File: src/rtl/pipe_pkg.sv
// Shared constants and entry type for the IF/ID instruction queue.
package pipe_pkg;

    localparam int DW = 32;
    localparam logic [DW-1:0] INS_NOP = 32'h0000_0000;

    typedef struct packed {
        logic [DW-1:0] pc4;
        logic [DW-1:0] ins;
    } ifq_entry_t;

endpackage

File: src/rtl/pipe_ifid_queue_if.sv
// Fetch-side and decode-side handshake bundle of the IF/ID queue.
interface pipe_ifid_queue_if
    import pipe_pkg::*;
#(
    parameter int AW = 2,
    parameter int QW = DW
);

    logic          if_valid;
    logic [QW-1:0] if_pc4;
    logic [QW-1:0] if_ins;
    logic          if_ready;
    logic          id_ready;
    logic          id_valid;
    logic [QW-1:0] id_pc4;
    logic [QW-1:0] id_ins;
    logic          flush;
    logic [AW:0]   count;

    // The pipeline (fetch, decode, redirect control) drives the queue.
    modport master (
        output if_valid, if_pc4, if_ins, id_ready, flush,
        input  if_ready, id_valid, id_pc4, id_ins, count
    );

    modport slave (
        input  if_valid, if_pc4, if_ins, id_ready, flush,
        output if_ready, id_valid, id_pc4, id_ins, count
    );

endinterface

File: src/rtl/pipe_ifq_mem.sv
// Queue storage: DEPTH entries, one synchronous write port, one asynchronous read port.
module pipe_ifq_mem
    import pipe_pkg::*;
#(
    parameter int DEPTH = 4,
    parameter int AW    = 2,
    parameter int WIDTH = $bits(ifq_entry_t)
) (
    input  logic             clock,
    input  logic             we,
    input  logic [AW-1:0]    wr_addr,
    input  logic [WIDTH-1:0] wr_data,
    input  logic [AW-1:0]    rd_addr,
    output logic [WIDTH-1:0] rd_data
);

    logic [WIDTH-1:0] mem [DEPTH];

    // NOTE: the array is deliberately left out of reset; stale words are never
    // visible because the head is gated by count, and resetting it would cost a
    // reset net on every storage bit. Non-blocking <= keeps the write ordered
    // against the same-edge read of the old head.
    always_ff @(posedge clock) begin
        if (we) begin
            mem[wr_addr] <= wr_data;
        end
    end

    assign rd_data = mem[rd_addr];

endmodule

File: src/rtl/pipe_ifid_queue.sv
// IF/ID decoupling queue: buffers {pc4, ins} from fetch, presents them in order to decode,
// drops everything on flush. Optional same-cycle bypass when empty: define QUEUE_BYPASS_EN.
module pipe_ifid_queue
    import pipe_pkg::*;
#(
    parameter int DEPTH = 4,
    parameter int AW    = 2,
    parameter int QW    = DW
) (
    input  logic               clock,
    input  logic               resetn,
    pipe_ifid_queue_if.slave   q
);

    localparam logic [AW:0] FULL_COUNT = (AW+1)'(DEPTH);

    logic [AW-1:0]   rd_ptr;
    logic [AW-1:0]   wr_ptr;
    logic [AW:0]     count_q;
    logic            empty;
    logic            full;
    logic            pop;
    logic            push;
    logic            bypass;
    logic [2*QW-1:0] head;

    assign empty      = (count_q == '0);
    assign full       = (count_q == FULL_COUNT);
    assign q.if_ready = ~full;
    assign q.count    = count_q;
    assign pop        = ~empty & q.id_ready;

`ifdef QUEUE_BYPASS_EN
    assign bypass = empty & q.if_valid & ~q.flush;
`else
    assign bypass = 1'b0;
`endif

    // A full queue still takes the incoming word when the head leaves on the same
    // edge; a bypassed word consumed by decode is never written.
    assign push = q.if_valid & (~full | pop) & ~(bypass & q.id_ready);

    pipe_ifq_mem #(
        .DEPTH (DEPTH),
        .AW    (AW),
        .WIDTH (2*QW)
    ) u_mem (
        .clock   (clock),
        .we      (push & ~q.flush),
        .wr_addr (wr_ptr),
        .wr_data ({q.if_pc4, q.if_ins}),
        .rd_addr (rd_ptr),
        .rd_data (head)
    );

    always_ff @(posedge clock or negedge resetn) begin
        if (!resetn) begin
            rd_ptr  <= '0;
            wr_ptr  <= '0;
            count_q <= '0;
        end else if (q.flush) begin
            rd_ptr  <= '0;
            wr_ptr  <= '0;
            count_q <= '0;
        end else begin
            if (push) wr_ptr <= wr_ptr + 1'b1;
            if (pop)  rd_ptr <= rd_ptr + 1'b1;
            if (push && !pop) begin
                count_q <= count_q + 1'b1;
            end else if (pop && !push) begin
                count_q <= count_q - 1'b1;
            end
        end
    end

    // NOTE: every output gets a default before any condition so no latch is inferred.
    always_comb begin
        q.id_valid = ~empty;
        q.id_pc4   = '0;
        q.id_ins   = INS_NOP;
        if (!empty) begin
            q.id_pc4 = head[2*QW-1:QW];
            q.id_ins = head[QW-1:0];
        end
`ifdef QUEUE_BYPASS_EN
        if (bypass) begin
            q.id_valid = 1'b1;
            q.id_pc4   = q.if_pc4;
            q.id_ins   = q.if_ins;
        end
`endif
    end

endmodule
File: src/flat_wrapper.sv
// flat-port wrapper written by rule: the top's interface ports become plain ports
module pipe_ifid_queue_flat import pipe_pkg::*;
#(
    parameter int DEPTH = 4,
    parameter int AW    = 2,
    parameter int QW    = DW
)
  (clock, resetn, q_if_valid, q_if_pc4, q_if_ins, q_id_ready, q_flush, q_if_ready, q_id_valid, q_id_pc4, q_id_ins, q_count);
  pipe_ifid_queue_if #(.AW(AW), .QW(QW)) q_i ();
  input  logic clock;
  input  logic resetn;
  input wire logic [$bits(q_i.if_valid)-1:0] q_if_valid;
  input wire logic [$bits(q_i.if_pc4)-1:0] q_if_pc4;
  input wire logic [$bits(q_i.if_ins)-1:0] q_if_ins;
  input wire logic [$bits(q_i.id_ready)-1:0] q_id_ready;
  input wire logic [$bits(q_i.flush)-1:0] q_flush;
  output wire logic [$bits(q_i.if_ready)-1:0] q_if_ready;
  output wire logic [$bits(q_i.id_valid)-1:0] q_id_valid;
  output wire logic [$bits(q_i.id_pc4)-1:0] q_id_pc4;
  output wire logic [$bits(q_i.id_ins)-1:0] q_id_ins;
  output wire logic [$bits(q_i.count)-1:0] q_count;
  assign q_i.if_valid = q_if_valid;
  assign q_i.if_pc4 = q_if_pc4;
  assign q_i.if_ins = q_if_ins;
  assign q_i.id_ready = q_id_ready;
  assign q_i.flush = q_flush;
  assign q_if_ready = q_i.if_ready;
  assign q_id_valid = q_i.id_valid;
  assign q_id_pc4 = q_i.id_pc4;
  assign q_id_ins = q_i.id_ins;
  assign q_count = q_i.count;
  pipe_ifid_queue #(.DEPTH(DEPTH), .AW(AW), .QW(QW)) u_core (.clock(clock), .resetn(resetn), .q(q_i));
endmodule
File: config.mk
export PLATFORM = asap7
export DESIGN_NAME = pipe_ifid_queue_flat
export DESIGN_NICKNAME = d
export VERILOG_FILES = /design/src/rtl/pipe_pkg.sv /design/src/rtl/pipe_ifid_queue_if.sv /design/src/rtl/pipe_ifq_mem.sv /design/src/rtl/pipe_ifid_queue.sv /design/src/flat_wrapper.sv
export SDC_FILE = /design/constraint.sdc
export NUM_CORES = 1
export LEC_CHECK = 0
export ABC_AREA = 1
export ABC_CLOCK_PERIOD_IN_PS = 510
export BUFFER_PORTS_ARGS = -buffer_cell BUFx2_ASAP7_75t_R
export CORE_AREA = 2 2 21.3 21.5
export CORNER = WC
export DETAILED_ROUTE_END_ITERATION = 16
export DIE_AREA = 0 0 23.3 23.5
export PLACE_DENSITY = 0.9
export SLEW_MARGIN = 10
export SYNTH_ARGS = -nofsm -noshare
export SYNTH_HDL_FRONTEND = slang
export SYNTH_SLANG_ARGS = --single-unit
File: constraint.sdc
# times in ps, capacitances in fF
create_clock -name clock -period 510 [get_ports clock]
set_input_delay 25.5 -clock clock [delete_from_list [all_inputs] [get_ports clock]]
set_output_delay 25.5 -clock clock [all_outputs]
set_load 5 [all_outputs]
==> flow_summary.ini, run 1 <==
[power]
intPower_w = 0.001744
p_sw_w = 0.001075
switching_share_pct = 38.10
p_clk_share_pct = 15.1
peakVddDrop_v = 0.003816
power_frac_comb_pct = 47.8
p_seq_share_pct = 37.1
powerDensity_nw_per_um2 = 11500
p_leak_nw = 2839
total_power_w = 0.002822

[critical_path]
critPathKind = reg2out
cp-start-kind = register
cpMaxStageDelayCell = DFFASRHQNx1
cp_max_fo = 5
cp_slowest_stage_delay_ps = 93
ff2ff_path_depth = 10
crit_arrival_ps = 504
endpoint_kind = output port
cp.required_ps = 485
cp_cell_sequence = BUFx3 -> BUFx12f -> BUFx6f -> INVx4 -> AO21x1 -> AO21x1 -> AOI21x1 -> BUFx3

[synthesis]
synth-seq-cells = 263
synth_top_area_cell = DFFHQNx1
yosysWarnings = 1
syn_area_per_cell_sq_um = 0.1257
syn_area_sq_um = 202.2
ys_seq_area_share_pct = 38.23
synth_top_cell_area_share_pct = 36.92
synthTopCellsByArea = DFFHQNx1 (37%), OAI21x1 (19%), AO21x1 (14%), INVx1 (5.8%), NAND3x1 (5.3%)
ys_types = 25
syn-instance-count = 1609

[timing]
relSlewSlack_pct = 16.69
setup_violations = 64
post-route-min-period_ps = 529.0
drv_slew = 0
hold_viol = 0
setup_tns_ps = -503.3
worst_pin_slew_ps = 266.6
holdWs_ps = 9.545
fin_skew_ps = 10.23
max_freq_mhz = 1890
worst_slack_ps = -19.03
rsz0062_at_grt = yes
fin_crit_sh_pct = 103.7

[cts]
cts_buffers = 35
clock_sinks = 263
cts.htree.levels = 2
cts_tree = built
clk_latency_ps = 140
clkTransAtPathRegs_ps = 23
clockBufferDepth = 3
root_buffer = BUFx4

[global_routing]
grt_usage_pct = 11.15
grt_max_degree = 66
grt_first_pass_wirelength_microns = 7977
grt_pass1_vias = 15510
grt-ovfl-total = 0

[die]
core_area_sq_um = 368.5
io-pin-count = 138
die_area_sq_um = 547.6
initial_core_util_pct = 54.86
num_rows = 71
dieWidth_microns = 23.30
die_h_microns = 23.50

[detailed_routing]
drc = 0
drtIter0Drc = 304
drt_pre_antenna_iters = 6
vias = 15890
routedWlPerCell_microns = 2.345
route.antenna.remaining_nets = 0
viasPerCell = 7.261
wl_microns = 5130

[finish]
area_growth_pct = 21.38
layout.cells.non_filler = 2188
final_area_sq_um = 245.4
nNetsFinal = 2091
nFillCells = 1474
drive_gt1_share_pct = 28.30
antenna_cells = 0

[run_status]
status = complete, but fails checks
violations = setup timing

[run]
drv_cap = 0

[min_path]
whs_path_depth = 6
hold_class = in2reg

[place]
dpl.hpwl_microns = 2782
place_congestion = 0.5512
place_area_sq_um = 208.1
port_buffers = 137
dp_cells = 1807
-- power by group through the flow --
stage,registers (W),logic (W),clock network (W)
2_1_floorplan,0.00104,0.000991,0
6_report,0.00105,0.00135,0.000426
3_5_place_dp,0.00106,0.00117,0
4_1_cts,0.00104,0.00132,0.000424
3_3_place_gp,0.00105,0.00115,0
5_1_grt,0.00106,0.00141,0.000442
-- cell type report --
type,instances,area (sq um),area share [%]
tie cells,7,0.3062,0.1248
clock inverters,2,0.1750,0.07129
well taps,142,4.141,1.687
multi-input cells,941,99.25,40.44
repair buffers,497,42.78,17.43
repair inverters,6,0.5249,0.2139
inverters,270,12.15,4.949
flip-flops and latches,263,77.30,31.50
clock buffers,60,8.792,3.582
-- flip-flops by register name, indices dropped and copies added, names as in the netlist --
register and cells:
u_core.wr_ptr 2, u_core.q.count 3, u_core.u_mem.mem 256, u_core.rd_ptr 2
-- cells in the mapped netlist (all sizes together) --
| cell | instances |
|---|---|
| OAI21 | 325 |
| AO21 | 323 |
| INV | 270 |
| DFFHQN | 256 |
| BUF | 134 |
| NAND2 | 78 |
| NOR2 | 70 |
| AOI21 | 68 |
| NAND3 | 68 |
| DFFASRHQN | 7 |
| AND2 | 2 |
| AND3 | 2 |
| OR3 | 2 |
| FA | 1 |
| OA21 | 1 |
| TIEHI | 1 |
| XNOR2 | 1 |
-- layout by cell type, fill, tap and decap left out, drive strengths merged, types with 2 or more instances in the layout --
| cell type | instances |
|---|---|
| INV | 278 |
| NAND2 | 78 |
| AND2 | 2 |
| TIEHI | 7 |
| BUF | 557 |
| NAND3 | 68 |
| OR3 | 2 |
| AOI21 | 68 |
| AND3 | 2 |
| AO21 | 323 |
| OAI21 | 325 |
| DFFHQN | 256 |
| NOR2 | 70 |
| DFFASRHQN | 7 |
-- through the flow --
stage | util [%] | setup WS (ps)
after global placement | 56.46 | 14.22
after detailed placement | 56.46 | 1.037
after CTS | 66.11 | -16.08
after global routing | 66.59 | -35.89
after floorplan | - | -8.361
final | 66.59 | -19.03
-- worst max-delay path: cells and delay by family, from the launching register on --
family / cells / cell delay, ps
AOI/OAI and AO/OA: 3 / 99
buffers and inverters: 5 / 166
DFF: 1 / 93
-- kinds of logic (layout without fill, tap and decap cells) --
kind of cell               count (synthesis)  count (layout)  synth area share (%)
and+or+nand+nor                          222             222                 12.15
AOI/OAI and AO/OA                        717             717                 36.70
buffers and inverters                    404             835                 12.71
DFF                                      263             263                 38.23
other                                      1               7               0.02163
adders and majority gates                  1               1                0.1010
xor gates and xnor gates                   1               1               0.07933
-- final timing paths --
path	slack [ps]	start	end
setup / recovery	-19	u_core.rd_ptr[0]	q_id_pc4[3]
hold / removal	10	q_if_ins[7]	u_core.u_mem.mem[1][7]
setup reg to reg	-2	u_core.q.count[0]	u_core.q.count[2]
hold reg to reg	92	u_core.u_mem.mem[3][8]	u_core.u_mem.mem[3][8]
max in group asynchronous	459	resetn	u_core.q.count[2]
min in group asynchronous	23	resetn	u_core.wr_ptr[1]
-- routing by layer --
layer | track usage, % | vias to the layer above | wire length, microns
M5 | 2.453 | 0 | 158
M2 | 24.33 | 8460 | 1649
M7 | 0 | - | 0
M3 | 24.16 | 1219 | 2644
M1 | - | 6048 | -
M4 | 2.849 | 160 | 677
M6 | 0 | 0 | 0
-- what timing repair did --
item	4_1_cts	5_1_grt
setup buffers	14	2
hold buffers	278	5
setup endpoints to repair	65	67
resized for setup	134	17
pin swaps	1	2
endpoints found under the hold margin	270	9
gates cloned	16	4
Note: power is estimated with default switching activity, not from simulation.
==> inputs of run 2 (changes only) <==
--- a/config.mk
+++ b/config.mk
@@ -8,12 +8,17 @@
 export ABC_AREA = 1
 export ABC_CLOCK_PERIOD_IN_PS = 510
 export BUFFER_PORTS_ARGS = -buffer_cell BUFx2_ASAP7_75t_R
-export CORE_AREA = 2 2 21.3 21.5
+export CAP_MARGIN = 20
+export CELL_PAD_IN_SITES_DETAIL_PLACEMENT = 1
+export CELL_PAD_IN_SITES_GLOBAL_PLACEMENT = 1
+export CORE_AREA = 2 2 26 26.2
 export CORNER = WC
 export DETAILED_ROUTE_END_ITERATION = 16
-export DIE_AREA = 0 0 23.3 23.5
+export DIE_AREA = 0 0 28 28.2
 export PLACE_DENSITY = 0.9
 export SLEW_MARGIN = 10
 export SYNTH_ARGS = -nofsm -noshare
 export SYNTH_HDL_FRONTEND = slang
+export SYNTH_HIERARCHICAL = 1
+export SYNTH_MINIMUM_KEEP_SIZE = 0
 export SYNTH_SLANG_ARGS = --single-unit
==> run 2 against run 1 <==
Against the previous run: the flow still finishes with violations (setup timing); sequential power decreased by 7%; largest power group unchanged; count of clock-buffer cells in the layout fell by 36; highest routed layer unchanged; clock skew is 2.8 ps lower; critical path depth is the same.
==> flow_summary.ini, run 2 <==
[run_status]
status = complete, but fails checks
violations = setup timing

[die]
die_h_microns = 28.20
initial_core_util_pct = 44.39
die_area_sq_um = 789.6
core_area_sq_um = 574.8
dieWidth_microns = 28
num_rows = 89
io-pin-count = 138

[power]
peakVddDrop_v = 0.003225
power_frac_comb_pct = 52.3
intPower_w = 0.001672
p_clk_share_pct = 13.9
total_power_w = 0.002877
switching_share_pct = 41.76
p_leak_nw = 3478
p_seq_share_pct = 33.8
powerDensity_nw_per_um2 = 9896
p_sw_w = 0.001201

[place]
pre_cts_slack_ps = 28.07
place_area_sq_um = 260.0
port_buffers = 137
place_congestion = 0.5567
dpl.hpwl_microns = 3604

[global_routing]
grt_max_degree = 53
grt_pass1_vias = 16710
grt-ovfl-total = 0
grt_usage_pct = 8.763
grt_first_pass_wirelength_microns = 9076

[finish]
regArea_sq_um = 77.30
drive_gt1_share_pct = 31.74
largest_reg_flops = 256
nNetsFinal = 2280
nFillCells = 3659
area_growth_pct = 13.92
multiInputGateArea_sq_um = 145.3
antenna_cells = 0
final_area_sq_um = 290.7
final_cell_mix = OAI21x1 (514), INVx1 (331), NOR2x1 (294)
mostFrequentLayoutCell = OAI21x1
top_register = u_core/u_mem/mem
utilization_pct = 50.57

[detailed_routing]
drtIter0Drc = 189
drt_pre_antenna_iters = 4
routedWlPerCell_microns = 2.455
wl_m3_microns = 3188
route.antenna.remaining_nets = 0
wl_m4_microns = 365
vias = 16590
drc = 0
wl_microns = 5890
wirelength_m2_microns = 2204
viasPerCell = 6.913

[cts]
clock_sinks = 263
clockBufferDepth = 3
root_buffer = BUFx8
cts_buffers = 17
cts_tree = built
cts.htree.levels = 1
clkTransAtPathRegs_ps = 24
clk_latency_ps = 120

[synthesis]
synth-seq-cells = 263
yosys-top-cells-count = OAI21x1 (514), INVx1 (334), NOR2x1 (322)
ys_types = 28
yosysMostFrequentCell = OAI21x1
async_reset_ff_share_pct = 2.662
syn_area_per_cell_sq_um = 0.1313
yosysWarnings = 34
ys.flop_type = DFFHQNx1
syn_area_sq_um = 255.2
synthTopCellsByArea = DFFHQNx1 (29%), OAI21x1 (23%), NOR2x1 (11%), NAND3x2 (6.9%), NAND2x2 (6.4%)
syn-instance-count = 1944
synth_top_cell_area_share_pct = 29.26
ys_seq_area_share_pct = 30.30
synth_top_area_cell = DFFHQNx1

[critical_path]
cp_common_cell = NOR2x1
ff2ff_path_depth = 11
cp.required_ps = 485
cpMaxStageDelayCell = DFFASRHQNx1
cp_max_fo = 16
endpoint_kind = output port
path_depth = 8
cp_cell_sequence = INVx4 -> INVx11 -> BUFx6f -> NOR2x1 -> NOR2x1 -> NOR2x1 -> AND2x2 -> BUFx2
cp-start-kind = register
critPathKind = reg2out
cp_slowest_stage_delay_ps = 112
critPathTopFamily = buffers and inverters
crit_arrival_ps = 507
worst-path-buf-inv = 4

[timing]
max_freq_mhz = 1878
worst_pin_slew_ps = 254.0
relSlewSlack_pct = 20.64
worst_slack_ps = -22.49
setup_violations = 62
holdWs_ps = 5.982
hold_viol = 0
post-route-min-period_ps = 532.5
fin_crit_sh_pct = 104.4
fin_skew_ps = 7.388
rsz0062_at_grt = yes
drv_slew = 0

[run]
drv_cap = 0

[min_path]
hold_class = in2reg
whs_path_depth = 5
## run 2: cell count changes after synthesis, moves of 8 or more
cell and delta:
AND2x2 +66, NAND3x2 +59, BUFx3 +37, AOI21x1 -65, BUFx4f +12, BUFx6f +8, NAND2x1 -52, NOR2x1 +253
OAI21x1 +189, NAND2x2 +112, BUFx12f +16, AO21x1 -321, INVx1 +65, BUFx2 -51
## run 2: final cells by class
cell class | instances | share of cell area (%)
Clock buffer | 24 | 2.317
Clock inverter | 5 | 0.2107
Inverter | 340 | 5.327
Multi-Input combinational cell | 1191 | 49.97
Sequential cell | 263 | 26.59
Tap cell | 178 | 1.786
Tie cell | 7 | 0.1053
Timing Repair Buffer | 388 | 13.58
Timing Repair inverter | 3 | 0.1154
## run 2: metrics by stage
step,setup TNS [ps],cells
floorplan,0,1950
global placement,0,2188
detailed placement,0,2188
CTS,-662.1,2386
global route,-1909,2399
finish,-665.2,2399
## run 2: repair_timing
action	4_1_cts	5_1_grt
endpoints found under the hold margin	270	1
pin swaps	29	11
gates resized for setup	193	57
gates cloned	12	5
setup endpoints to repair	65	151
hold buffers	143	1
setup buffers	14	9
## run 2: worst paths after layout
kind	startpoint	endpoint	slack, ps
max	u_core/rd_ptr[0]	q_id_ins[26]	-22
min	q_if_ins[31]	u_core/u_mem/mem[2][31]	6
max reg2reg	u_core/q.count[1]	u_core/u_mem/mem[0][35]	16
min reg2reg	u_core/u_mem/mem[1][32]	u_core/u_mem/mem[1][32]	97
max in group asynchronous	resetn	u_core/q.count[2]	465
min in group asynchronous	resetn	u_core/rd_ptr[0]	17
## run 2: worst register-to-register path: cells and delay by family (launching register included)
family                 cells  stage delay, ps
AO/OA/AOI/OAI              1              25
buffers and inverters      4             172
flip-flops                 1              93
AND/OR/NAND/NOR            6             182
## run 2: power by group through the flow
| stage | Sequential [W] | Combinational [W] | Clock, W |
|---|---|---|---|
| after global routing | 0.000984 | 0.00158 | 0.000416 |
| after CTS | 0.000967 | 0.00148 | 0.000402 |
| after detailed placement | 0.000983 | 0.00132 | 0 |
| after floorplan | 0.000967 | 0.00113 | 0 |
| final | 0.000972 | 0.00151 | 0.000399 |
| after global placement | 0.000976 | 0.00129 | 0 |
## run 2: routing by layer
metal	global-route usage (%)	up-vias	part of all wire [%]
M7	0	-	0
M6	0	0	0
M5	1.394	0	2.2
M4	1.591	113	6.2
M3	20.16	611	54
M2	18.78	9379	37
M1	-	6482	-
## run 2: cell families after synthesis
logic type | count (synthesis) | synth area share (%)
buffers and inverters | 489 | 13.45
XOR/XNOR | 1 | 0.06285
AO/OA/AOI/OAI | 522 | 23.84
flip-flops | 263 | 30.30
other | 1 | 0.01714
AND/OR/NAND/NOR | 668 | 32.34
==> inputs of run 3 (changes only) <==
--- a/config.mk
+++ b/config.mk
@@ -11,14 +11,12 @@
 export CAP_MARGIN = 20
 export CELL_PAD_IN_SITES_DETAIL_PLACEMENT = 1
 export CELL_PAD_IN_SITES_GLOBAL_PLACEMENT = 1
-export CORE_AREA = 2 2 26 26.2
+export CORE_AREA = 2 2 23.8 24
 export CORNER = WC
 export DETAILED_ROUTE_END_ITERATION = 16
-export DIE_AREA = 0 0 28 28.2
-export PLACE_DENSITY = 0.9
+export DIE_AREA = 0 0 25.8 26
+export PLACE_DENSITY = 0.89
 export SLEW_MARGIN = 10
 export SYNTH_ARGS = -nofsm -noshare
 export SYNTH_HDL_FRONTEND = slang
-export SYNTH_HIERARCHICAL = 1
-export SYNTH_MINIMUM_KEEP_SIZE = 0
 export SYNTH_SLANG_ARGS = --single-unit
==> run 3 against run 2 <==
Against the previous run: the flow finishes with violations (slew limit, setup timing); count of clock-buffer cells in the layout unchanged; largest cell class unchanged; register-to-register slack got worse by 3 ps; flip-flop and latch count unchanged.
==> flow_summary.ini, run 3 (same netlist as run 1, synthesis figures left out) <==
[min_path]
whs_path_depth = 5
hold_start = q_if_ins[8]
hold_class = in2reg

[critical_path]
cp_common_cell = AO21x1
cp_max_fo = 66
rr_startpoint = u_core.q.count[0]
crit_start = u_core.rd_ptr[1]
cp_cell_sequence = BUFx6f -> BUFx12f -> AO21x1 -> AO21x1 -> AOI21x1 -> BUFx3
path_depth = 6
critPathTopFamily = buffers and inverters
ff2ff_path_depth = 8
cp-start-kind = register
worst-path-buf-inv = 3
endpoint_kind = output port
crit_arrival_ps = 522
critPathKind = reg2out
cp_slowest_stage_delay_ps = 97
cpMaxStageDelayCell = DFFASRHQNx1
cp.required_ps = 485

[detailed_routing]
drt_pre_antenna_iters = 4
vias = 15660
routedWlPerCell_microns = 2.641
drtIter0Drc = 196
viasPerCell = 7.466
route.antenna.remaining_nets = 0
drc = 0
wl_microns = 5538

[timing]
worst_pin_slew_ps = 320.9
holdWs_ps = 1.696
fin_skew_ps = 11.10
hold_viol = 0
worst_slack_ps = -37.05
setup_violations = 46
drv_slew = 4
rsz0062_at_grt = yes
max_freq_mhz = 1828
post-route-min-period_ps = 547.0
relSlewSlack_pct = -0.2898
fin_crit_sh_pct = 107.3

[die]
die_h_microns = 26
num_rows = 80
die_area_sq_um = 670.8
dieWidth_microns = 25.80
core_area_sq_um = 468.9
io-pin-count = 138
initial_core_util_pct = 43.12

[cts]
cts_tree = built
cts_buffers = 17
clkTransAtPathRegs_ps = 25
cts.htree.levels = 1
clockBufferDepth = 3
root_buffer = BUFx8
clock_sinks = 263
clk_latency_ps = 122

[power]
p_leak_nw = 2705
power_frac_comb_pct = 48.0
intPower_w = 0.001692
peakVddDrop_v = 0.005352
p_sw_w = 0.001073
powerDensity_nw_per_um2 = 11660
switching_share_pct = 38.77
p_seq_share_pct = 37.8
p_clk_share_pct = 14.1

[run_status]
status = complete, but fails checks
violations = slew limit, setup timing

[global_routing]
grt_max_degree = 121
grt_pass1_vias = 15190
grt_usage_pct = 9.131
grt_first_pass_wirelength_microns = 8079
grt-ovfl-total = 0

[finish]
largest_reg_flops = 256
mostFrequentLayoutCell = OAI21x1
final_cell_mix = OAI21x1 (325), AO21x1 (323), BUFx2 (312)
top_register = u_core.u_mem.mem
drive_gt1_share_pct = 24.26
antenna_cells = 0
nNetsFinal = 1999
final_area_sq_um = 237.4
layout.cells.non_filler = 2097
area_growth_pct = 17.42

[place]
dp_cells = 1822
place_area_sq_um = 208.3
dpl.hpwl_microns = 3091
place_congestion = 0.5404
port_buffers = 137

[run]
drv_cap = 0
[run 3: layout make-up]
cell class | instances | area (sq um)
Sequential cell | 263 | 77.30
Clock buffer | 24 | 6.605
Clock inverter | 3 | 0.2916
Multi-Input combinational cell | 941 | 99.19
Timing Repair Buffer | 426 | 36.65
Tie cell | 7 | 0.3062
Inverter | 270 | 12.15
Tap cell | 160 | 4.666
Timing Repair inverter | 3 | 0.2333
Fill cell | 3167 | 231.5
[run 3: worst register-to-register path, stage by stage, from the launching register on]
cell and delay (ps):
DFFASRHQNx1 99, BUFx2 55, NAND3x2 34, OAI21x1 40, NOR2x2 33, BUFx8 68
NOR2x1 86, AO21x1 40, BUFx2 30
[run 3: power groups by stage]
| stage | combinational (W) | sequential (W) | clock (W) |
|---|---|---|---|
| after floorplan | 0.000991 | 0.00104 | 0 |
| after global placement | 0.00115 | 0.00105 | 0 |
| after detailed placement | 0.00118 | 0.00106 | 0 |
| after CTS | 0.00127 | 0.00104 | 0.000391 |
| after global routing | 0.00140 | 0.00106 | 0.000407 |
| final | 0.00133 | 0.00105 | 0.000391 |
[run 3: final timing paths]
path	end	slack [ps]
max in group asynchronous	u_core.rd_ptr[0]	465
worst max-delay path	q_id_ins[2]	-37
min in group asynchronous	u_core.q.count[0]	15
worst max register to register	u_core.u_mem.mem[0][13]	13
worst min register to register	u_core.u_mem.mem[3][44]	92
worst min-delay path	u_core.u_mem.mem[2][8]	2
[run 3: per-stage QoR]
stage | TNS [ps] | setup slack (ps) | utilization (%) | power [W]
finish | -882.0 | -37.05 | 50.63 | 0.002767
global route | -1525 | -48.37 | 50.63 | 0.002864
CTS | 0 | 0.1894 | 49.70 | 0.002702
detailed placement | 0 | 30.28 | 44.43 | 0.002237
global placement | 0 | 35.48 | 44.43 | 0.002207
floorplan | -8.361 | -8.361 | - | 0.002034
[run 3: repair_timing]
action | in CTS | in global routing
setup buffers | 4 | 9
setup endpoints to repair | 65 | 68
hold buffers | 224 | 0
resized for setup | 42 | 73
endpoints found under the hold margin | 270 | 0
gates cloned | 2 | 9
pin swaps | 3 | 6
[run 3: metal layers]
layer	wire length [microns]	global-route usage [%]
M3	2842	19.67
M7	0	0
M4	579	2.244
M5	119	1.254
M2	1996	20.80
M6	0	0
